--- src/rtl/spam_master_pkg.sv ---
// Shared SPAM bus widths, device IDs and the initiator state type.
package spam_master_pkg;

  localparam int SPAM_DID_HI  = 3;
  localparam int SPAM_ADDR_HI = 23;
  localparam int SPAM_DATA_HI = 31;

  localparam int unsigned SPAM_TIMEOUT_DEFAULT = 4096;

  localparam logic [SPAM_DID_HI:0] SPAM_DID_SACE = 4'h1;
  localparam logic [SPAM_DID_HI:0] SPAM_DID_UART = 4'h2;
  localparam logic [SPAM_DID_HI:0] SPAM_DID_GPIO = 4'h3;

  typedef enum logic [1:0] {
    StIdle  = 2'd0,
    StIssue = 2'd1,
    StWait  = 2'd2,
    StResp  = 2'd3
  } spam_state_e;

  typedef struct packed {
    logic                    r_nw;
    logic [SPAM_DID_HI:0]    did;
    logic [SPAM_ADDR_HI:0]   addr;
    logic [SPAM_DATA_HI:0]   data;
  } spam_req_t;

endpackage

--- src/rtl/spam_master_if.sv ---
// Core request/response port plus SPAM command and response buses of one initiator.
interface spam_master_if;
  import spam_master_pkg::*;

  logic                  req_valid;
  logic                  req_ready;
  logic                  req_r_nw;
  logic [SPAM_DID_HI:0]  req_did;
  logic [SPAM_ADDR_HI:0] req_addr;
  logic [SPAM_DATA_HI:0] req_data;

  logic                  rsp_valid;
  logic [SPAM_DATA_HI:0] rsp_data;
  logic                  rsp_err;

  logic                  spamo_valid;
  logic                  spamo_r_nw;
  logic [SPAM_DID_HI:0]  spamo_did;
  logic [SPAM_ADDR_HI:0] spamo_addr;
  logic [SPAM_DATA_HI:0] spamo_data;

  logic                  spami_busy_b;
  logic [SPAM_DATA_HI:0] spami_data;

  logic                  stray_rsp;

  modport master (
    input  req_valid, req_r_nw, req_did, req_addr, req_data, spami_busy_b, spami_data,
    output req_ready, rsp_valid, rsp_data, rsp_err,
    output spamo_valid, spamo_r_nw, spamo_did, spamo_addr, spamo_data, stray_rsp
  );

  modport slave (
    output req_valid, req_r_nw, req_did, req_addr, req_data, spami_busy_b, spami_data,
    input  req_ready, rsp_valid, rsp_data, rsp_err,
    input  spamo_valid, spamo_r_nw, spamo_did, spamo_addr, spamo_data, stray_rsp
  );

endinterface

--- src/rtl/spam_timeout_ctr.sv ---
// 16-bit clear/increment counter flagging when it sits at the abandon limit.
module spam_timeout_ctr #(
  parameter logic [15:0] Limit = 16'd4095
) (
  input  logic clk,
  input  logic rst,
  input  logic i_clr,
  input  logic i_inc,
  output logic o_expired
);

  logic [15:0] r_cnt;

  always_ff @(posedge clk) begin
    if (rst) begin
      r_cnt <= '0;
    end else if (i_clr) begin
      r_cnt <= '0;
    end else if (i_inc) begin
      r_cnt <= r_cnt + 16'd1;
    end
  end

  assign o_expired = (r_cnt == Limit);

endmodule

--- src/rtl/spam_master.sv ---
// Single-outstanding SPAM initiator: one strobe per request, then wait for the
// OR-combined completion pulse or give up after TIMEOUT cycles.
module spam_master
  import spam_master_pkg::*;
#(
  parameter int unsigned        TIMEOUT  = SPAM_TIMEOUT_DEFAULT,
  parameter logic [31:0]        ERR_DATA = 32'hFFFF_FFFF
) (
  input  logic          clk,
  input  logic          rst,
  spam_master_if.master bus
);

  localparam logic [15:0] LIMIT = 16'(TIMEOUT - 1);

  spam_state_e           r_state, w_state_d;
  spam_req_t             r_req;
  logic [SPAM_DATA_HI:0] r_rsp_data, w_cap_data;
  logic                  r_rsp_err, w_cap_err, w_capture;
  logic                  r_stray, r_req_ready, r_spamo_valid, r_rsp_valid;
  logic                  w_ctr_clr, w_ctr_inc, w_expired;

  spam_timeout_ctr #(
    .Limit(LIMIT)
  ) u_timeout_ctr (
    .clk      (clk),
    .rst      (rst),
    .i_clr    (w_ctr_clr),
    .i_inc    (w_ctr_inc),
    .o_expired(w_expired)
  );

  always_comb begin
    w_state_d  = r_state;
    w_ctr_clr  = 1'b0;
    w_ctr_inc  = 1'b0;
    w_capture  = 1'b0;
    w_cap_data = '0;
    w_cap_err  = 1'b0;
    unique case (r_state)
      StIdle: begin
        w_ctr_clr = 1'b1;
        if (bus.req_valid) w_state_d = StIssue;
      end
      StIssue: begin
        w_ctr_clr = 1'b1;
        w_state_d = StWait;
      end
      StWait: begin
        // A pulse on the expiry cycle still counts as a normal completion.
        if (bus.spami_busy_b) begin
          w_capture  = 1'b1;
          w_cap_data = r_req.r_nw ? bus.spami_data : '0;
          w_state_d  = StResp;
        end else if (w_expired) begin
          w_capture  = 1'b1;
          w_cap_data = ERR_DATA;
          w_cap_err  = 1'b1;
          w_state_d  = StResp;
        end else begin
          w_ctr_inc = 1'b1;
        end
      end
      StResp:  w_state_d = StIdle;
      default: w_state_d = StIdle;
    endcase
  end

  always_ff @(posedge clk) begin
    if (rst) begin
      r_state       <= StIdle;
      r_req         <= '0;
      r_rsp_data    <= '0;
      r_rsp_err     <= 1'b0;
      r_stray       <= 1'b0;
      r_req_ready   <= 1'b1;
      r_spamo_valid <= 1'b0;
      r_rsp_valid   <= 1'b0;
    end else begin
      r_state <= w_state_d;
      if (r_state == StIdle && bus.req_valid) begin
        r_req <= '{r_nw: bus.req_r_nw, did: bus.req_did, addr: bus.req_addr,
                   data: bus.req_data};
      end
      if (w_capture) begin
        r_rsp_data <= w_cap_data;
        r_rsp_err  <= w_cap_err;
      end
      if (bus.spami_busy_b && r_state != StWait) r_stray <= 1'b1;
      r_req_ready   <= (w_state_d == StIdle);
      r_spamo_valid <= (w_state_d == StIssue);
      r_rsp_valid   <= (w_state_d == StResp);
    end
  end

  assign bus.req_ready   = r_req_ready;
  assign bus.rsp_valid   = r_rsp_valid;
  assign bus.rsp_data    = r_rsp_data;
  assign bus.rsp_err     = r_rsp_err;
  assign bus.spamo_valid = r_spamo_valid;
  assign bus.spamo_r_nw  = r_req.r_nw;
  assign bus.spamo_did   = r_req.did;
  assign bus.spamo_addr  = r_req.addr;
  assign bus.spamo_data  = r_req.data;
  assign bus.stray_rsp   = r_stray;

endmodule

--- src/flat_wrapper.sv ---
// flat-port wrapper written by rule: the top's interface ports become plain ports
module spam_master_flat import spam_master_pkg::*;
#(
  parameter int unsigned        TIMEOUT  = SPAM_TIMEOUT_DEFAULT,
  parameter logic [31:0]        ERR_DATA = 32'hFFFF_FFFF
)
  (clk, rst, bus_req_valid, bus_req_r_nw, bus_req_did, bus_req_addr, bus_req_data, bus_spami_busy_b, bus_spami_data, bus_req_ready, bus_rsp_valid, bus_rsp_data, bus_rsp_err, bus_spamo_valid, bus_spamo_r_nw, bus_spamo_did, bus_spamo_addr, bus_spamo_data, bus_stray_rsp);
  spam_master_if bus_i ();
  input  logic clk;
  input  logic rst;
  input wire logic [$bits(bus_i.req_valid)-1:0] bus_req_valid;
  input wire logic [$bits(bus_i.req_r_nw)-1:0] bus_req_r_nw;
  input wire logic [$bits(bus_i.req_did)-1:0] bus_req_did;
  input wire logic [$bits(bus_i.req_addr)-1:0] bus_req_addr;
  input wire logic [$bits(bus_i.req_data)-1:0] bus_req_data;
  input wire logic [$bits(bus_i.spami_busy_b)-1:0] bus_spami_busy_b;
  input wire logic [$bits(bus_i.spami_data)-1:0] bus_spami_data;
  output wire logic [$bits(bus_i.req_ready)-1:0] bus_req_ready;
  output wire logic [$bits(bus_i.rsp_valid)-1:0] bus_rsp_valid;
  output wire logic [$bits(bus_i.rsp_data)-1:0] bus_rsp_data;
  output wire logic [$bits(bus_i.rsp_err)-1:0] bus_rsp_err;
  output wire logic [$bits(bus_i.spamo_valid)-1:0] bus_spamo_valid;
  output wire logic [$bits(bus_i.spamo_r_nw)-1:0] bus_spamo_r_nw;
  output wire logic [$bits(bus_i.spamo_did)-1:0] bus_spamo_did;
  output wire logic [$bits(bus_i.spamo_addr)-1:0] bus_spamo_addr;
  output wire logic [$bits(bus_i.spamo_data)-1:0] bus_spamo_data;
  output wire logic [$bits(bus_i.stray_rsp)-1:0] bus_stray_rsp;
  assign bus_i.req_valid = bus_req_valid;
  assign bus_i.req_r_nw = bus_req_r_nw;
  assign bus_i.req_did = bus_req_did;
  assign bus_i.req_addr = bus_req_addr;
  assign bus_i.req_data = bus_req_data;
  assign bus_i.spami_busy_b = bus_spami_busy_b;
  assign bus_i.spami_data = bus_spami_data;
  assign bus_req_ready = bus_i.req_ready;
  assign bus_rsp_valid = bus_i.rsp_valid;
  assign bus_rsp_data = bus_i.rsp_data;
  assign bus_rsp_err = bus_i.rsp_err;
  assign bus_spamo_valid = bus_i.spamo_valid;
  assign bus_spamo_r_nw = bus_i.spamo_r_nw;
  assign bus_spamo_did = bus_i.spamo_did;
  assign bus_spamo_addr = bus_i.spamo_addr;
  assign bus_spamo_data = bus_i.spamo_data;
  assign bus_stray_rsp = bus_i.stray_rsp;
  spam_master #(.TIMEOUT(TIMEOUT), .ERR_DATA(ERR_DATA)) u_core (.clk(clk), .rst(rst), .bus(bus_i));
endmodule
--- config.mk ---
export PLATFORM = asap7
export DESIGN_NAME = spam_master_flat
export DESIGN_NICKNAME = d
export VERILOG_FILES = /design/src/rtl/spam_master_pkg.sv /design/src/rtl/spam_master_if.sv /design/src/rtl/spam_timeout_ctr.sv /design/src/rtl/spam_master.sv /design/src/flat_wrapper.sv
export SDC_FILE = /design/constraint.sdc
export NUM_CORES = 1
export LEC_CHECK = 0
export BUFFER_PORTS_ARGS = -buffer_cell BUFx2_ASAP7_75t_R
export CORE_MARGIN = 1.2
export CORE_UTILIZATION = 40
export CORNER = BC
export DETAILED_ROUTE_END_ITERATION = 6
export HOLD_SLACK_MARGIN = 2.0
export PLACE_DENSITY = 0.64
export SYNTH_ARGS = -nofsm -noshare
export SYNTH_HDL_FRONTEND = slang
export SYNTH_HIERARCHICAL = 1
export SYNTH_MINIMUM_KEEP_SIZE = 0
export SYNTH_SLANG_ARGS = --single-unit
--- constraint.sdc ---
# times in ps, capacitances in fF
create_clock -name clk -period 350 [get_ports clk]
set_clock_uncertainty 5 [all_clocks]
set_input_delay 70 -clock clk [delete_from_list [all_inputs] [get_ports clk]]
set_output_delay 70 -clock clk [all_outputs]
set_load 2 [all_outputs]
--- asap7_excerpts/config.mk ---
# Excerpt of asap7/config.mk
# The design's config.mk overrides what is set with ?=.
export DONT_USE_CELLS          = *x1p*_ASAP7* *xp*_ASAP7*
export DONT_USE_CELLS          += SDF* ICG*
export IO_PLACER_H             ?= M4
export IO_PLACER_V             ?= M5
export PLACE_DENSITY ?= 0.60
export MIN_ROUTING_LAYER       ?= M2
export MIN_CLK_ROUTING_LAYER   ?= M4
export MAX_ROUTING_LAYER       ?= M7
--- asap7_excerpts/tech.lef ---
# Excerpt of asap7/lef/asap7_tech_1x_201209.lef
LAYER M2
  TYPE ROUTING ;
  DIRECTION HORIZONTAL ;
  WIDTH 0.018 ;
  PITCH 0.045 0.036 ;
END M2
LAYER M3
  TYPE ROUTING ;
  DIRECTION VERTICAL ;
  PITCH 0.036 ;
  WIDTH 0.018 ;
END M3
LAYER M4
  TYPE ROUTING ;
  DIRECTION HORIZONTAL ;
  PITCH 0.048 ;
  WIDTH 0.024 ;
END M4
LAYER M5
  TYPE ROUTING ;
  DIRECTION VERTICAL ;
  PITCH 0.048 ;
  WIDTH 0.024 ;
END M5
LAYER M6
  TYPE ROUTING ;
  DIRECTION HORIZONTAL ;
  PITCH 0.064 ;
  WIDTH 0.032 ;
END M6
LAYER M7
  TYPE ROUTING ;
  DIRECTION VERTICAL ;
  PITCH 0.064 ;
  WIDTH 0.032 ;
  TYPE ROUTING ;
  DIRECTION VERTICAL ;
END M7
# Excerpt of asap7/lef/asap7sc7p5t_28_R_1x_220121a.lef
SITE asap7sc7p5t
  CLASS CORE ;
  SIZE 0.054 BY 0.270 ;
END asap7sc7p5t
--- asap7_excerpts/setRC.tcl ---
# Excerpt of asap7/setRC.tcl
# kohm/um and fF/um, for estimates until the routed wires are extracted.
set_layer_rc -layer M2 -resistance 4.62311E-02 -capacitance 1.84542E-01
set_layer_rc -layer M3 -resistance 3.63251E-02 -capacitance 1.53955E-01
set_layer_rc -layer M4 -resistance 2.03083E-02 -capacitance 1.89434E-01
set_layer_rc -layer M5 -resistance 1.93005E-02 -capacitance 1.71593E-01
set_layer_rc -layer M6 -resistance 1.18619E-02 -capacitance 1.76146E-01
set_layer_rc -layer M7 -resistance 1.25311E-02 -capacitance 1.47030E-01
set_wire_rc -signal -resistance 3.23151E-02 -capacitance 1.73323E-01
set_wire_rc -clock -resistance 5.13971E-02 -capacitance 1.44549E-01
--- asap7_excerpts/cells.lib ---
/* Excerpt of the cell library that the flow read, with its values unchanged. It holds, for a
   selection of cell families, the type with the most total area after synthesis of the first run.
   Some cells of the worst setup path after layout of the first run are included. Some of that
   path's arcs have their delay table, in full. Further tables are examples, with their first few
   index points only. Units and nominal conditions, the same in each file, are given once.
   Everything else is left out. */
/* asap7/lib/NLDM/asap7sc7p5t_OA_RVT_FF_nldm_211120.lib.gz */
library (asap7sc7p5t_OA_RVT_FF_nldm_211120) {
  delay_model : table_lookup;
  capacitive_load_unit (1,ff);
  leakage_power_unit : "1pW";
  time_unit : "1ps";
  voltage_unit : "1V";
  input_threshold_pct_fall : 50;
  input_threshold_pct_rise : 50;
  nom_temperature : 0;
  nom_voltage : 0.77;
  output_threshold_pct_fall : 50;
  output_threshold_pct_rise : 50;
  slew_lower_threshold_pct_fall : 10;
  slew_lower_threshold_pct_rise : 10;
  slew_upper_threshold_pct_fall : 90;
  slew_upper_threshold_pct_rise : 90;
  operating_conditions (PVT_0P77V_0C) {
    process : 1;
    temperature : 0;
    voltage : 0.77;
  }
  cell (OA211x2_ASAP7_75t_R) {
    area : 0.11664;
    leakage_power () {
      value : 109.87;
    }
    pin (Y) {
      direction : output;
      function : "(A1 * B * C) + (A2 * B * C)";
    }
    pin (A1) {
      direction : input;
      capacitance : 0.541166;
    }
    pin (A2) {
      direction : input;
      capacitance : 0.570419;
    }
    pin (B) {
      direction : input;
      capacitance : 0.437017;
    }
    pin (C) {
      direction : input;
      capacitance : 0.447261;
    }
  }
}
/* asap7/lib/NLDM/asap7sc7p5t_SIMPLE_RVT_FF_nldm_211120.lib.gz */
library (asap7sc7p5t_SIMPLE_RVT_FF_nldm_250407) {
  lu_table_template (delay_template_7x7) {
    variable_1 : input_net_transition;
    variable_2 : total_output_net_capacitance;
  }
  cell (AND2x2_ASAP7_75t_R) {
    area : 0.08748;
    pin (Y) {
      direction : output;
      function : "(A * B)";
      timing () {
        related_pin : "B";
        timing_sense : positive_unate;
        timing_type : combinational;
        cell_rise (delay_template_7x7) {
          index_1 ("5, 10, 20, 40, 80, 160, 320");
          index_2 ("1.44, 2.88, 5.76, 11.52, 23.04, 46.08, 92.16");
          values ( \
            "14.5526, 17.064, 21.3821, 29.3052, 44.6323, 75.0805, 135.871", \
            "16.0074, 18.5079, 22.8394, 30.7643, 46.0984, 76.553, 137.348", \
            "18.674, 21.1732, 25.5252, 33.439, 48.7714, 79.2408, 140.036", \
            "22.2, 24.7497, 29.1523, 37.1895, 52.5519, 83.0027, 143.811", \
            "26.787, 29.3834, 33.8191, 41.8233, 57.2419, 87.7866, 148.593", \
            "32.2677, 35.0826, 39.6322, 47.6557, 62.9111, 93.4601, 154.605", \
            "38.3376, 41.5458, 46.4652, 54.6509, 69.957, 100.328, 161.188" \
          );
        }
      }
    }
    pin (A) {
      direction : input;
      capacitance : 0.565527;
    }
    pin (B) {
      direction : input;
      capacitance : 0.577011;
    }
  }
  cell (NAND2x1_ASAP7_75t_R) {
    area : 0.08748;
    cell_leakage_power : 73.0228;
    leakage_power () {
      value : 73.0228;
    }
    pin (Y) {
      direction : output;
      function : "(!A) + (!B)";
    }
    pin (A) {
      direction : input;
      capacitance : 1.07898;
    }
    pin (B) {
      direction : input;
      capacitance : 1.08055;
    }
  }
  cell (OR2x4_ASAP7_75t_R) {
    area : 0.11664;
    pin (Y) {
      direction : output;
      function : "(A) + (B)";
      timing () {
        related_pin : "B";
        timing_sense : positive_unate;
        timing_type : combinational;
        cell_fall (delay_template_7x7) {
          index_1 ("5, 10, 20, 40, 80, 160, 320");
          index_2 ("2.88, 5.76, 11.52, 23.04, 46.08, 92.16, 184.32");
          values ( \
            "22.8826, 25.7577, 30.43, 38.3188, 52.512, 79.766, 133.781", \
            "24.4025, 27.2738, 31.9349, 39.8104, 54.0254, 81.283, 135.297", \
            "27.5498, 30.4125, 35.087, 42.9893, 57.1979, 84.461, 138.492", \
            "33.5254, 36.3902, 41.0484, 48.9559, 63.1603, 90.4044, 144.434", \
            "42.1481, 45.167, 49.9762, 58.0179, 72.3452, 99.6036, 153.631", \
            "53.9653, 57.2329, 62.3518, 70.6165, 84.9471, 112.291, 166.29", \
            "70.3089, 73.8895, 79.4817, 88.2421, 102.859, 130.074, 183.847" \
          );
        }
      }
    }
    pin (A) {
      direction : input;
      capacitance : 0.573016;
    }
    pin (B) {
      direction : input;
      capacitance : 0.571923;
    }
  }
}
/* asap7/lib/NLDM/asap7sc7p5t_SEQ_RVT_FF_nldm_220123.lib */
library (asap7sc7p5t_SEQ_RVT_FF_nldm_220123) {
  power_lut_template (passive_power_template_7x1) {
    variable_1 : input_transition_time;
  }
  cell (DFFHQNx1_ASAP7_75t_R) {
    area : 0.2916;
    leakage_power () {
      value : 150.698;
    }
    pin (QN) {
      direction : output;
      function : "IQN";
    }
    pin (CLK) {
      direction : input;
      capacitance : 0.52201;
      internal_power () {
        when : "(!D * !QN)";
        fall_power (passive_power_template_7x1) {
          index_1 ("5, 10");
          values ( \
            "0.729938, 0.724046" \
          );
        }
      }
    }
    pin (D) {
      direction : input;
      capacitance : 0.62135;
    }
    ff (IQN,IQNN) {
      clocked_on : "CLK";
      next_state : "!D";
    }
  }
}
**Yosys cells after proc, flatten, opt, wreduce, memory -nomap -nowiden**

Index checks and enable logic that the tools add are counted.

- Add/subtract/negate cells: 1
- Eq/ne operators: 7
- Mux-type cells: 17
- Reductions and logical operators: 6

Operators with widths:

| operator | number |
|---|---|
| 2-to-1 mux 32 bit | 4 |
| adder 16 x 1 -> 16 bit (second input constant) | 1 |
| equality test 16 x 12 -> 1 bit (second input constant) | 1 |
| 2-to-1 mux 1 bit | 9 |
| case mux 2 bit (4 select lines) | 1 |
| equality test 2 bit (second input constant) | 3 |
| 2-to-1 mux 2 bit | 3 |
| equality test 2 x 1 -> 1 bit (second input constant) | 2 |
| zero test 2 bit | 2 |
| OR reduction 2 bit | 2 |
| logical AND 1 bit | 2 |
| != test 2 bit (second input constant) | 1 |

- Bits in registers: 116
- Input bits: 97

**Logic depth before layout (Yosys ltp)**

Gate-level depths: netlist of the first run.

- Depth in word-level cells: 5
- Gate-level depth with buffers: 11
- Mapped depth without buffers: 10

**Hierarchy**

The synthesis of the first run kept the hierarchy.

By module, submodules not included:

| module | times used | cells an instance | area an instance (um2) | seq. area each (um2) |
|---|---|---|---|---|
| spam_master | 1 | 439 | 61.003 | 29.160 |
| spam_timeout_ctr | 1 | 83 | 11.270 | 4.666 |

**Least setup slack after synthesis of the first run**

Ideal clock, no wire load.

- Path type: register to register
- Start: register u_core.u_timeout_ctr.r_cnt[0]
- End: register u_core.u_timeout_ctr.r_cnt[7]
- Arrival time: 268.7 ps
- Data required time: 330.0 ps
- Setup slack: 61.3 ps
- Stages on the path, launching flop included: 12
- Buffers on the path: 1
- Path through: DFFHQNx1 -> OR5x1 -> OR2x4 -> OR4x1 -> INVx1 -> OR4x1 -> INVx1 -> INVx1 -> BUFx2 -> OR5x1 -> XOR2x2 -> AND2x2

- Word-level cells in the longest chain between the ends: 4

Ends and longest elaborated chain:

| element | line | RTL |
|---|---|---|
| start: declaration | spam_timeout_ctr.sv:12 | `logic [15:0] r_cnt;` |
| start signal: assignment | spam_timeout_ctr.sv:20 | `r_cnt <= r_cnt + 16'd1;` |
| equality test 16 x 12 -> 1 bit | spam_timeout_ctr.sv:24 | `assign o_expired = (r_cnt == Limit);` |
| via u_core.w_expired | spam_master.sv:21 | `logic w_ctr_clr, w_ctr_inc, w_expired;` |
| 2-to-1 mux 1 bit | spam_master.sv:55 | `end else if (w_expired) begin` |
| 2-to-1 mux 1 bit | spam_master.sv:51 | `if (bus.spami_busy_b) begin` |
| 2-to-1 mux 1 bit | spam_master.sv:40 | `unique case (r_state)` |
| via u_core.w_ctr_inc | spam_master.sv:21 |  |

The timed path passes the listed nets, and every way through them passes these cells.
A chain may end at the register's enable or synchronous reset.

**Worst setup path in the final report of the first run**

- Start: register u_core.u_timeout_ctr.r_cnt[0]
- End: register u_core.u_timeout_ctr.r_cnt[5]

Same word-level chain as after synthesis.

**Cells and area after synthesis of the first run, for the excerpt's cell types**

Cells by type:

| cell type | number | total area (um2) |
|---|---|---|
| DFFHQNx1 | 116 | 33.826 |
| NAND2x1 | 95 | 8.311 |
| OA211x2 | 62 | 7.232 |
| AND2x2 | 4 | 0.350 |
| OR2x4 | 2 | 0.233 |
| types not in the excerpt (24) | 243 | 22.322 |
| all cells | 522 | 72.273 |

**Worst setup path after layout of the first run, arc by arc**

Extracted parasitics: loads include the wires, and delays are computed at the effective capacitance, not at the whole load.

- Path type: register to register
- Clock arrival at the launching flip-flop: 60.2 ps

Arcs:

| cell type | timing arc | edges | input wire delay (ps) | input slew (ps) | fanout | load capacitance (fF) | cell delay (ps) |
|---|---|---|---|---|---|---|---|
| DFFHQNx1 | CLK to QN | rise to fall | 0.0 | 10.6 | 8 | 5.82 | 52.0 |
| OR5x1 | B to Y | fall to fall | 0.5 | 39.6 | 5 | 3.50 | 44.7 |
| OR2x4 | B to Y | fall to fall | 0.1 | 26.9 | 5 | 4.73 | 31.3 |
| OR4x1 | B to Y | fall to fall | 0.3 | 13.7 | 1 | 0.83 | 25.9 |
| INVx1 | A to Y | fall to rise | 0.1 | 10.7 | 3 | 2.58 | 12.0 |
| OR4x1 | D to Y | rise to rise | 0.2 | 18.2 | 1 | 0.74 | 14.9 |
| INVx1 | A to Y | rise to fall | 0.1 | 8.1 | 2 | 1.49 | 7.4 |
| INVx1 | A to Y | fall to rise | 0.1 | 9.6 | 13 | 10.76 | 32.6 |
| OR5x1 | A to Y | rise to rise | 0.8 | 68.5 | 4 | 3.91 | 31.7 |
| XOR2x2 | B to Y | rise to rise | 0.5 | 27.4 | 1 | 0.64 | 28.5 |
| AND2x2 | B to Y | rise to rise | 0.0 | 6.8 | 1 | 0.67 | 13.7 |

- Arrival time: 357.7 ps
- Data required time: 396.1 ps
- Setup slack: 38.5 ps

==> results of run 1 <==
## registers in the layout, summed over array words and instances (netlist names)
name and count:
u_core/bus.spamo_valid 1, u_core/bus.req_ready 1, u_core/bus.rsp_data 32, u_core/bus.stray_rsp 1
u_core/bus.spamo_r_nw 1, u_core/bus.rsp_valid 1, u_core/bus.rsp_err 1, u_core/bus.spamo_data 32
u_core/u_timeout_ctr/r_cnt 16, u_core/r_state 2, u_core/bus.spamo_addr 24, u_core/bus.spamo_did 4
## critical path, cell delays in order, from the launching register on
cell and delay, ps:
DFFHQNx1 52, OR5x1 45, OR2x4 31, OR4x1 26, INVx1 12, OR4x1 15, INVx1 7, INVx1 33
OR5x1 32, XOR2x2 29, AND2x2 14
## metrics by stage
step	power (mW)	instances	hold slack, ps
finish	1.56	816	20.1
global route	1.60	816	17.1
CTS	1.57	816	18.1
detailed placement	0.874	784	35.8
global placement	0.872	784	35.9
floorplan	0.801	522	34.1
## report_power, final
group          total [mW]  leakage (nW)  switching (mW)  internal (mW)
logic               0.258          29.5           0.134          0.125
clock network       0.699          5.88           0.214          0.485
registers           0.601          18.8          0.0325          0.568
## cells in the final DEF, fill, tap and decap left out, types with 5 or more instances in the layout
| master | synthesis | routed |
|---|---|---|
| OAI21x1 | 9 | 9 |
| BUFx10 | 0 | 16 |
| BUFx2 | 17 | 196 |
| NAND2x1 | 95 | 95 |
| INVx1 | 107 | 107 |
| OA211x2 | 62 | 62 |
| NOR2x1 | 5 | 5 |
| BUFx4f | 6 | 5 |
| AOI221x1 | 32 | 32 |
| DFFHQNx1 | 116 | 116 |
| AND3x1 | 9 | 9 |
| OR3x1 | 13 | 13 |
| OR5x1 | 5 | 5 |
| BUFx3 | 2 | 6 |
## cells by family (layout without fill, tap and decap cells)
kind of cell / Yosys count / after routing / synth area share (%)
XOR/XNOR: 5 / 5 / 1.11
AND/OR/NAND/NOR: 145 / 145 / 18.4
flip-flops: 116 / 116 / 46.8
AO/OA/AOI/OAI: 110 / 110 / 21.6
buffers and inverters: 146 / 342 / 12.1
## metal layers
layer	wire, um	GRT usage (%)
M7	0	0
M6	0	0
M5	101	3.09
M4	170	4.17
M3	696	13.7
M2	614	16.3
## final cells by class
cell class | instances | area [sq um] | area share, %
clock buffer | 30 | 6.11 | 6.62
clock inverter | 2 | 0.146 | 0.158
inverter | 108 | 4.74 | 5.13
multi-input combinational | 260 | 29.7 | 32.2
sequential | 116 | 33.8 | 36.6
tap | 98 | 2.86 | 3.09
timing repair buffer | 202 | 15.0 | 16.2
## cells in the mapped netlist
master / count / area share, %
BUFx3: 2 / 0.24
AOI221x1: 32 / 9.0
OA211x2: 62 / 10
XOR2x2: 4 / 0.89
DFFHQNx1: 116 / 47
NOR2x1: 5 / 0.61
OR4x2: 2 / 0.32
AND3x1: 9 / 1.1
AOI211x1: 1 / 0.24
OR4x1: 4 / 0.56
INVx1: 107 / 6.5
NAND3x2: 1 / 0.40
OA21x2: 4 / 0.56
BUFx4f: 6 / 0.97
AND3x2: 3 / 0.42
OR2x4: 2 / 0.32
BUFx6f: 13 / 2.6
OR3x1: 13 / 1.6
AOI21x1: 1 / 0.16
NAND2x1: 95 / 11
OR3x4: 1 / 0.18
INVx2: 1 / 0.081
XNOR2x2: 1 / 0.22
AND2x2: 4 / 0.48
OAI21x1: 9 / 1.5
OR5x1: 5 / 0.81
BUFx2: 17 / 1.7
OR2x2: 1 / 0.12
AO21x1: 1 / 0.12
## worst max path at each step
stage / cells after the start / startpoint / endpoint / slack (ps)
3_5_place_dp: 10 / u_core/u_timeout_ctr/r_cnt[0]$_SDFFE_PP0P_ / u_core/u_timeout_ctr/r_cnt[5]$_SDFFE_PP0P_ / 37
3_3_place_gp: 10 / u_core/u_timeout_ctr/r_cnt[0]$_SDFFE_PP0P_ / u_core/u_timeout_ctr/r_cnt[5]$_SDFFE_PP0P_ / 39
4_1_cts: 10 / u_core/u_timeout_ctr/r_cnt[0]$_SDFFE_PP0P_ / u_core/u_timeout_ctr/r_cnt[5]$_SDFFE_PP0P_ / 39
6_report: 10 / u_core/u_timeout_ctr/r_cnt[0]$_SDFFE_PP0P_ / u_core/u_timeout_ctr/r_cnt[5]$_SDFFE_PP0P_ / 38
2_1_floorplan: 11 / u_core/u_timeout_ctr/r_cnt[0]$_SDFFE_PP0P_ / u_core/u_timeout_ctr/r_cnt[7]$_SDFFE_PP0P_ / 61
5_1_grt: 10 / u_core/u_timeout_ctr/r_cnt[0]$_SDFFE_PP0P_ / u_core/u_timeout_ctr/r_cnt[5]$_SDFFE_PP0P_ / 27
==> metrics.yaml, run 1 <==
grtUsageTotal_pct: 7.55
hp-class: "in2reg"
grt_overflow: 0
min_path_cells: 3
diodes: 0
worstPathArrival_ps: 358
root_buffer: "BUFx4"
numCtsBuffers: 17
die_y_um: 15.8
r2r_start: "u_core/u_timeout_ctr/r_cnt[0]$_SDFFE_PP0P_"
hold_viol_final: 0
timing.final.ws_setup_ps: 38.5
ys_seq_area_share_pct: 46.8
rrSetupSlack_ps: 38
slew_headroom_pct: 65.2
postRouteAntennaNets: 0
clkLatencyLatePin_ps: 61
pre_cts_slack_ps: 36.9
holdBufCountCts: 0
worstMarginPinSlew_ps: 111
drc: 0
postPlaceCellArea_sq_um: 86.1
grt_pass1_vias: 5019
synth_nets: 619
post-cts-setup-buffer-count: 0
grt_pass1_wl_mm: 2.42
cts_resized: 0
wirelength_mm: 1.58
max_cap_viol_count: 0
netlist_area_sq_um: 72.3
cts.sinks: 116
final.setup.tns_ps: 0
setup_viol: 0
holdPathEnd: "u_core/bus.rsp_data[21]$_SDFFE_PP0P_"
drtIter0Drc: 158
num_rows: 49
cp_data_required_time_ps: 396
post_drt_wl_per_cell_um: 1.94
post-dp-hpwl_mm: 1.15
finalCritPeriodShare_pct: 89.0
grt_start_max_net_pins: 63
fin_area_sq_um: 92.3
r2r_end: "u_core/u_timeout_ctr/r_cnt[5]$_SDFFE_PP0P_"
r2r.worst_path.cells: 10
fin_util_pct: 52.1
start_kind: "register"
vias_per_cell: 6.31
fmax_mhz: 3210
powerDensity_nw_per_um2: 16900
slew_viol_final: 0
synth_cells: 522
die-area_sq_um: 251
num_vias: 5147
crit_type: "reg2reg"
ys_types: 29
drive_gt1_share_pct: 44.6
vdd_drop_max_v: 0.00465
rsz0062_at_grt: "no"
cp_max_fo: 13
io_pins: 195
die_x_um: 15.8
fillCellCount: 879
period_minus_slack_ps: 312
cts-htree-levels: 4
cts_buffer_depth: 2
leakagePower_nw: 54.2
gp_congestion: 0.564
core_area_sq_um: 177
status: "finished clean"
yosysWarnings: 34
portBuffers: 194
end_kind: "register"
syn2layout_area_growth_pct: 27.8
first_pass_iters: 4
cts.clk_slew.worst_paths_ps: 12
nNetsFinal: 802
hold_start: "bus_spami_data[21]"
avgSynthCellArea_sq_um: 0.138
synth_seq_cells: 116
cts_tree: "built"
initial_core_util_pct: 40.8
No activity file was read; power rests on OpenSTA's default activity.
==> inputs of run 2 (changes only) <==
CELL_PAD_IN_SITES_DETAIL_PLACEMENT = 1   (was default)
CELL_PAD_IN_SITES_GLOBAL_PLACEMENT = 1   (was default)
PLACE_DENSITY = 0.79   (was 0.64)
==> run 2 against run 1 <==
Net effect:
- sequential cell count unchanged
- die area unchanged
- global-route usage increased by 0.62 points
- sequential power about the same
- non-clock buffer count increased by 2
- combinational power increased by 2%
- largest cell class unchanged
==> metrics.yaml, run 2 (synthesis gave the netlist of run 1 again) <==
num_rows: 49  # unchanged
cts_buffer_depth: 2  # unchanged
critPathSlowestCell: "DFFHQNx1"  # unchanged
finalCritPeriodShare_pct: 90.1  # was 89.0%
layout_common_cells: "BUFx2, DFFHQNx1, INVx1, NAND2x1, OA211x2"  # unchanged
nNetsFinal: 804  # was 802
root_buffer: "BUFx4"  # unchanged
clkPwrFrac_pct: 43.8  # was 44.9%
top_layer_used: "M5"  # unchanged
vdd_drop_max_v: 0.00475  # was 0.00465 V
cts_tree: "built"  # unchanged
slew_viol_final: 0  # unchanged
fin_util_pct: 52.2  # was 52.1%
fmax_mhz: 3170  # was 3210 MHz
status: "finished clean"  # unchanged
gp_congestion: 0.531  # was 0.564
place_inst: 786  # was 784
die-area_sq_um: 251  # unchanged
layout_commonest_cell: "BUFx2"  # unchanged
slew_headroom_pct: 60.5  # was 65.2%
netSwitchingFraction_pct: 25.8  # was 24.4%
hold_start: "bus_spami_data[12]"  # was bus_spami_data[21]
crit_chain: "OR5x1 > OR2x4 > OR4x1 > INVx1 > OR4x1 > INVx1 > INVx1 > OR5x1 > XOR2x2 > AND2x2"  # unchanged
final.setup.tns_ps: 0  # unchanged
p_sw_uw: 397  # was 380 uW
wl_m2_um: 684  # was 614 um
setup_viol: 0  # unchanged
core_area_sq_um: 177  # unchanged
r2r_end: "u_core/u_timeout_ctr/r_cnt[5]$_SDFFE_PP0P_"  # unchanged
r2r_start: "u_core/u_timeout_ctr/r_cnt[0]$_SDFFE_PP0P_"  # unchanged
final_cells: 818  # was 816
period_minus_slack_ps: 315  # was 312 ps
cts-htree-levels: 4  # unchanged
worstPathArrival_ps: 361  # was 358 ps
cp_data_required_time_ps: 396  # about the same
num_vias: 5241  # was 5147
grtUsageTotal_pct: 8.17  # was 7.55%
io_pins: 195  # unchanged
die_x_um: 15.8  # unchanged
slowest_delay_ps: 52  # about the same
min_path_cells: 3  # unchanged
drc: 0  # unchanged
cts_resized: 0  # unchanged
postRouteAntennaNets: 0  # unchanged
wirelength_mm: 1.70  # was 1.58 mm
wl_m3_um: 717  # was 696 um
r2r.worst_path.cells: 10  # unchanged
clkLatencyLatePin_ps: 61  # about the same
seqPwrFrac_pct: 39.1  # was 38.6%
cts.sinks: 116  # unchanged
first_pass_iters: 4  # unchanged
crit_type: "reg2reg"  # unchanged
multiInputGateArea_sq_um: 29.7  # unchanged
grt_start_max_net_pins: 40  # was 63
hold_viol_final: 0  # unchanged
comb_power_share_pct: 17.1  # was 16.6%
max_cap_viol_count: 0  # unchanged
holdPathEnd: "u_core/bus.rsp_data[12]$_SDFFE_PP0P_"  # was u_core/bus.rsp_data[21]$_SDFFE_PP0P_
register_area_sq_um: 33.8  # unchanged
post-dp-hpwl_mm: 1.28  # was 1.15 mm
holdBufCountCts: 0  # unchanged
initial_core_util_pct: 40.8  # unchanged
post-cts-setup-buffer-count: 0  # unchanged
vias_per_cell: 6.41  # was 6.31
cpMostUsedCell: "INVx1"  # unchanged
leakagePower_nw: 54.3  # was 54.2 nW
die_y_um: 15.8  # unchanged
numCtsBuffers: 17  # unchanged
drive_gt1_share_pct: 44.7  # was 44.6%
end_kind: "register"  # unchanged
diodes: 0  # unchanged
worstMarginPinSlew_ps: 126  # was 111 ps
drtIter0Drc: 147  # was 158
fillCellCount: 1192  # was 879
syn2layout_area_growth_pct: 27.9  # was 27.8%
grt_pass1_vias: 5175  # was 5019
route.m4.wl_um: 189  # was 170 um
cp_max_fo: 13  # unchanged
rrSetupSlack_ps: 35  # was 38 ps
cts.clk_slew.worst_paths_ps: 12  # about the same
portBuffers: 194  # unchanged
p_int_mw: 1.14  # was 1.18 mW
post_drt_wl_per_cell_um: 2.08  # was 1.94 um
grt_overflow: 0  # unchanged
grt_pass1_wl_mm: 2.60  # was 2.42 mm
powerDensity_nw_per_um2: 16600  # was 16900 nW/um^2
rsz0062_at_grt: "no"  # unchanged
start_kind: "register"  # unchanged
hp-class: "in2reg"  # unchanged
-- run 2: worst max path at each step --
stage,from,end,slack [ps],cells past startpoint
2_1_floorplan,u_core/u_timeout_ctr/r_cnt[0]$_SDFFE_PP0P_,u_core/u_timeout_ctr/r_cnt[7]$_SDFFE_PP0P_,61,11
3_3_place_gp,u_core/u_timeout_ctr/r_cnt[0]$_SDFFE_PP0P_,u_core/u_timeout_ctr/r_cnt[5]$_SDFFE_PP0P_,39,10
3_5_place_dp,u_core/u_timeout_ctr/r_cnt[0]$_SDFFE_PP0P_,u_core/u_timeout_ctr/r_cnt[5]$_SDFFE_PP0P_,34,10
4_1_cts,u_core/u_timeout_ctr/r_cnt[0]$_SDFFE_PP0P_,u_core/u_timeout_ctr/r_cnt[5]$_SDFFE_PP0P_,35,10
5_1_grt,u_core/u_timeout_ctr/r_cnt[0]$_SDFFE_PP0P_,u_core/u_timeout_ctr/r_cnt[5]$_SDFFE_PP0P_,24,10
6_report,u_core/u_timeout_ctr/r_cnt[0]$_SDFFE_PP0P_,u_core/u_timeout_ctr/r_cnt[5]$_SDFFE_PP0P_,35,10
-- run 2: area by class of cell --
class	count	area share (%)
repair buffers	204	16.6
inverters	108	5.13
flip-flops and latches	116	36.6
clock inverters	7	0.663
multi-input cells	260	32.1
clock buffers	25	5.81
well taps	98	3.09
-- run 2: power groups by stage --
stage,sequential (mW),combinational (mW),clock (mW)
3_5_place_dp,0.615,0.263,0
6_report,0.601,0.262,0.673
4_1_cts,0.601,0.265,0.680
2_1_floorplan,0.611,0.190,0
3_3_place_gp,0.614,0.260,0
5_1_grt,0.603,0.277,0.698
-- run 2: metal layers --
layer | vias up | track usage (%)
M1 | 2091 | -
M2 | 2760 | 18.2
M3 | 288 | 14.3
M4 | 102 | 4.50
M5 | 0 | 3.43
M6 | 0 | 0
M7 | - | 0
-- run 2: worst max-delay path: cells and delay by family (launching register included) --
family,cells,cell delay [ps]
AND/OR/NAND/NOR,6,164
buffers and inverters,3,53
flip-flops,1,52
XOR/XNOR,1,29
-- run 2: stage by stage --
step                instance area [sq um]  total power, mW  setup WS (ps)  hold slack (ps)
finish                               92.4             1.54           34.8             19.8
CTS                                  92.4             1.55           35.5             19.0
detailed placement                   86.4            0.879           34.1             35.9
floorplan                            72.3            0.801           61.3             34.1
global placement                     86.4            0.875           39.3             36.1
global route                         92.4             1.58           24.1             17.7
==> inputs of run 3 (changes only) <==
SETUP_SLACK_MARGIN = 50.0   (was default)
==> run 3 against run 2 <==
Net effect:
- sequential cell count stayed put
- critical path depth stayed put
- clock-buffer cell count stayed put
- cell count is 0.37% higher
- cell area is 0.35% higher
- maximum frequency is 9.5% higher
- via count hardly changed
- utilization is 0.18 points higher
- register-to-register slack better by 27 ps
==> metrics.yaml, run 3 (synthesis gave the netlist of run 1 again) <==
timing.critical_path.buf_inv: 3  # unchanged
fmax_mhz: 3470  # was 3170 MHz
top_usage_layer: "M2"  # unchanged
die_x_um: 15.8  # unchanged
grt_start_max_net_pins: 40  # unchanged
place_inst: 786  # unchanged
r2r_end: "u_core/u_timeout_ctr/r_cnt[5]$_SDFFE_PP0P_"  # unchanged
min_path_cells: 3  # unchanged
r2r.worst_path.cells: 10  # unchanged
worstMarginPinSlew_ps: 131  # was 126 ps
status: "finished clean"  # unchanged
num_rows: 49  # unchanged
leakagePower_nw: 55.0  # was 54.3 nW
cts-htree-levels: 4  # unchanged
post_drt_wl_per_cell_um: 2.08  # about the same
cp_data_required_time_ps: 396  # about the same
crit_family: "simple AND/OR/NAND/NOR gates"  # unchanged
route.m4.wl_um: 192  # was 189 um
crit_type: "reg2reg"  # unchanged
hold_viol_final: 0  # unchanged
io_pins: 195  # unchanged
cp_max_fo: 13  # unchanged
grtUsagem2_pct: 18.2  # unchanged
post-dp-hpwl_mm: 1.28  # unchanged
layout_commonest_cell: "BUFx2"  # unchanged
slowest_delay_ps: 50  # was 52 ps
m4_usage_pct: 4.50  # unchanged
syn2layout_area_growth_pct: 28.3  # was 27.9%
layout_common_cells: "BUFx2, DFFHQNx1, INVx1, NAND2x1, OA211x2"  # unchanged
diodes: 0  # unchanged
rrSetupSlack_ps: 62  # was 35 ps
slew_viol_final: 0  # unchanged
worstPathArrival_ps: 334  # was 361 ps
finalCritPeriodShare_pct: 82.2  # was 90.1%
num_vias: 5238  # was 5241
grt_pass1_wl_mm: 2.60  # unchanged
wl_m2_um: 680  # was 684 um
startpoint: "u_core/u_timeout_ctr/r_cnt[1]$_SDFFE_PP0P_"  # was u_core/u_timeout_ctr/r_cnt[0]$_SDFFE_PP0P_
root_buffer: "BUFx4"  # unchanged
slew_headroom_pct: 58.9  # was 60.5%
wirelength_mm: 1.70  # about the same
nNetsFinal: 807  # was 804
gp_congestion: 0.531  # unchanged
vias_per_cell: 6.38  # was 6.41
initial_core_util_pct: 40.8  # unchanged
rsz0062_at_grt: "no"  # unchanged
clkLatencyLatePin_ps: 61  # about the same
final.setup.tns_ps: 0  # unchanged
cts_tree: "built"  # unchanged
powerDensity_nw_per_um2: 16600  # about the same
grt_overflow: 0  # unchanged
start_kind: "register"  # unchanged
crit_chain: "OR5x1 > OR2x4 > OR4x1 > INVx1 > OR4x1 > INVx1 > INVx3 > OR5x1 > XOR2x2 > AND2x2"  # was OR5x1 > OR2x4 > OR4x1 > INVx1 > OR4x1 > INVx1 > INVx1 > OR5x1 > XOR2x2 > AND2x2
cts.clk_slew.worst_paths_ps: 12  # about the same
vdd_drop_max_v: 0.00475  # about the same
drive_gt1_share_pct: 45.4  # was 44.7%
hp-class: "in2reg"  # unchanged
crit_cells: 10  # unchanged
drtIter0Drc: 156  # was 147
critPathSlowestCell: "DFFHQNx2"  # was DFFHQNx1
die_y_um: 15.8  # unchanged
holdBufCountCts: 0  # unchanged
period_minus_slack_ps: 288  # was 315 ps
first_pass_iters: 4  # unchanged
wl_m3_um: 719  # was 717 um
grt_pass1_vias: 5175  # unchanged
m3_usage_pct: 14.3  # unchanged
grtUsageTotal_pct: 8.17  # unchanged
final_cells: 821  # was 818
die-area_sq_um: 251  # unchanged
max_cap_viol_count: 0  # unchanged
cts.sinks: 116  # unchanged
setup_viol: 0  # unchanged
fillCellCount: 1195  # was 1192
drc: 0  # unchanged
cp-endpoint: "u_core/u_timeout_ctr/r_cnt[5]$_SDFFE_PP0P_"  # unchanged
numCtsBuffers: 17  # unchanged
r2r_start: "u_core/u_timeout_ctr/r_cnt[1]$_SDFFE_PP0P_"  # was u_core/u_timeout_ctr/r_cnt[0]$_SDFFE_PP0P_
core_area_sq_um: 177  # unchanged
cts_buffer_depth: 2  # unchanged
postRouteAntennaNets: 0  # unchanged
portBuffers: 194  # unchanged
end_kind: "register"  # unchanged
-- run 3: repair_timing --
item                                    CTS  global route
resized for setup                         1             3
setup buffers                             0             3
pin swaps                                 0             2
endpoints found under the setup margin    7             5
-- run 3: cell type report --
cell class              count  area (sq um)  area share (%)
inverters                 108          4.77            5.14
multi-input cells         260          29.7            32.0
clock buffers              25          5.37            5.79
well taps                  98          2.86            3.08
repair buffers            207          15.6            16.8
clock inverters             7         0.612           0.660
flip-flops and latches    116          33.9            36.5
-- run 3: stage by stage --
stage	utilization [%]	instance area [sq um]	hold slack, ps	power [mW]	setup WS (ps)
6_report	52.3	92.7	19.8	1.54	62.2
5_1_grt	52.3	92.7	17.7	1.58	53.0
4_1_cts	52.2	92.4	19.0	1.55	51.2
3_5_place_dp	48.8	86.4	35.9	0.879	34.1
3_3_place_gp	48.8	86.4	36.1	0.875	39.3
2_1_floorplan	-	72.3	34.1	0.801	61.3
-- run 3: worst min-delay path: stages --
cell and delay (ps):
BUFx2 11, NAND2x1 7, AOI221x1 10
-- run 3: worst min-delay path by stage --
stage / from / endpoint / slack, ps
final: bus_spami_data[12] / u_core/bus.rsp_data[12]$_SDFFE_PP0P_ / 20
after global routing: bus_spami_data[28] / u_core/bus.rsp_data[28]$_SDFFE_PP0P_ / 18
after CTS: bus_spami_data[16] / u_core/bus.rsp_data[16]$_SDFFE_PP0P_ / 19
after detailed placement: u_core/bus.rsp_err$_SDFFE_PP0P_ / u_core/bus.rsp_err$_SDFFE_PP0P_ / 36
after global placement: u_core/bus.rsp_err$_SDFFE_PP0P_ / u_core/bus.rsp_err$_SDFFE_PP0P_ / 36
after floorplan: u_core/bus.rsp_err$_SDFFE_PP0P_ / u_core/bus.rsp_err$_SDFFE_PP0P_ / 34
-- run 3: power by group --
part	leakage (nW)	total [mW]	switching (mW)	internal, mW
Clock	5.62	0.673	0.229	0.444
Combinational	30.4	0.262	0.135	0.127
Sequential	18.9	0.601	0.0328	0.568
-- run 3: metal layers --
layer / vias up / part of all wire, %
M1: 2097 / -
M2: 2743 / 40
M3: 297 / 42
M4: 101 / 11
M5: 0 / 6.5
M6: 0 / 0
M7: - / 0
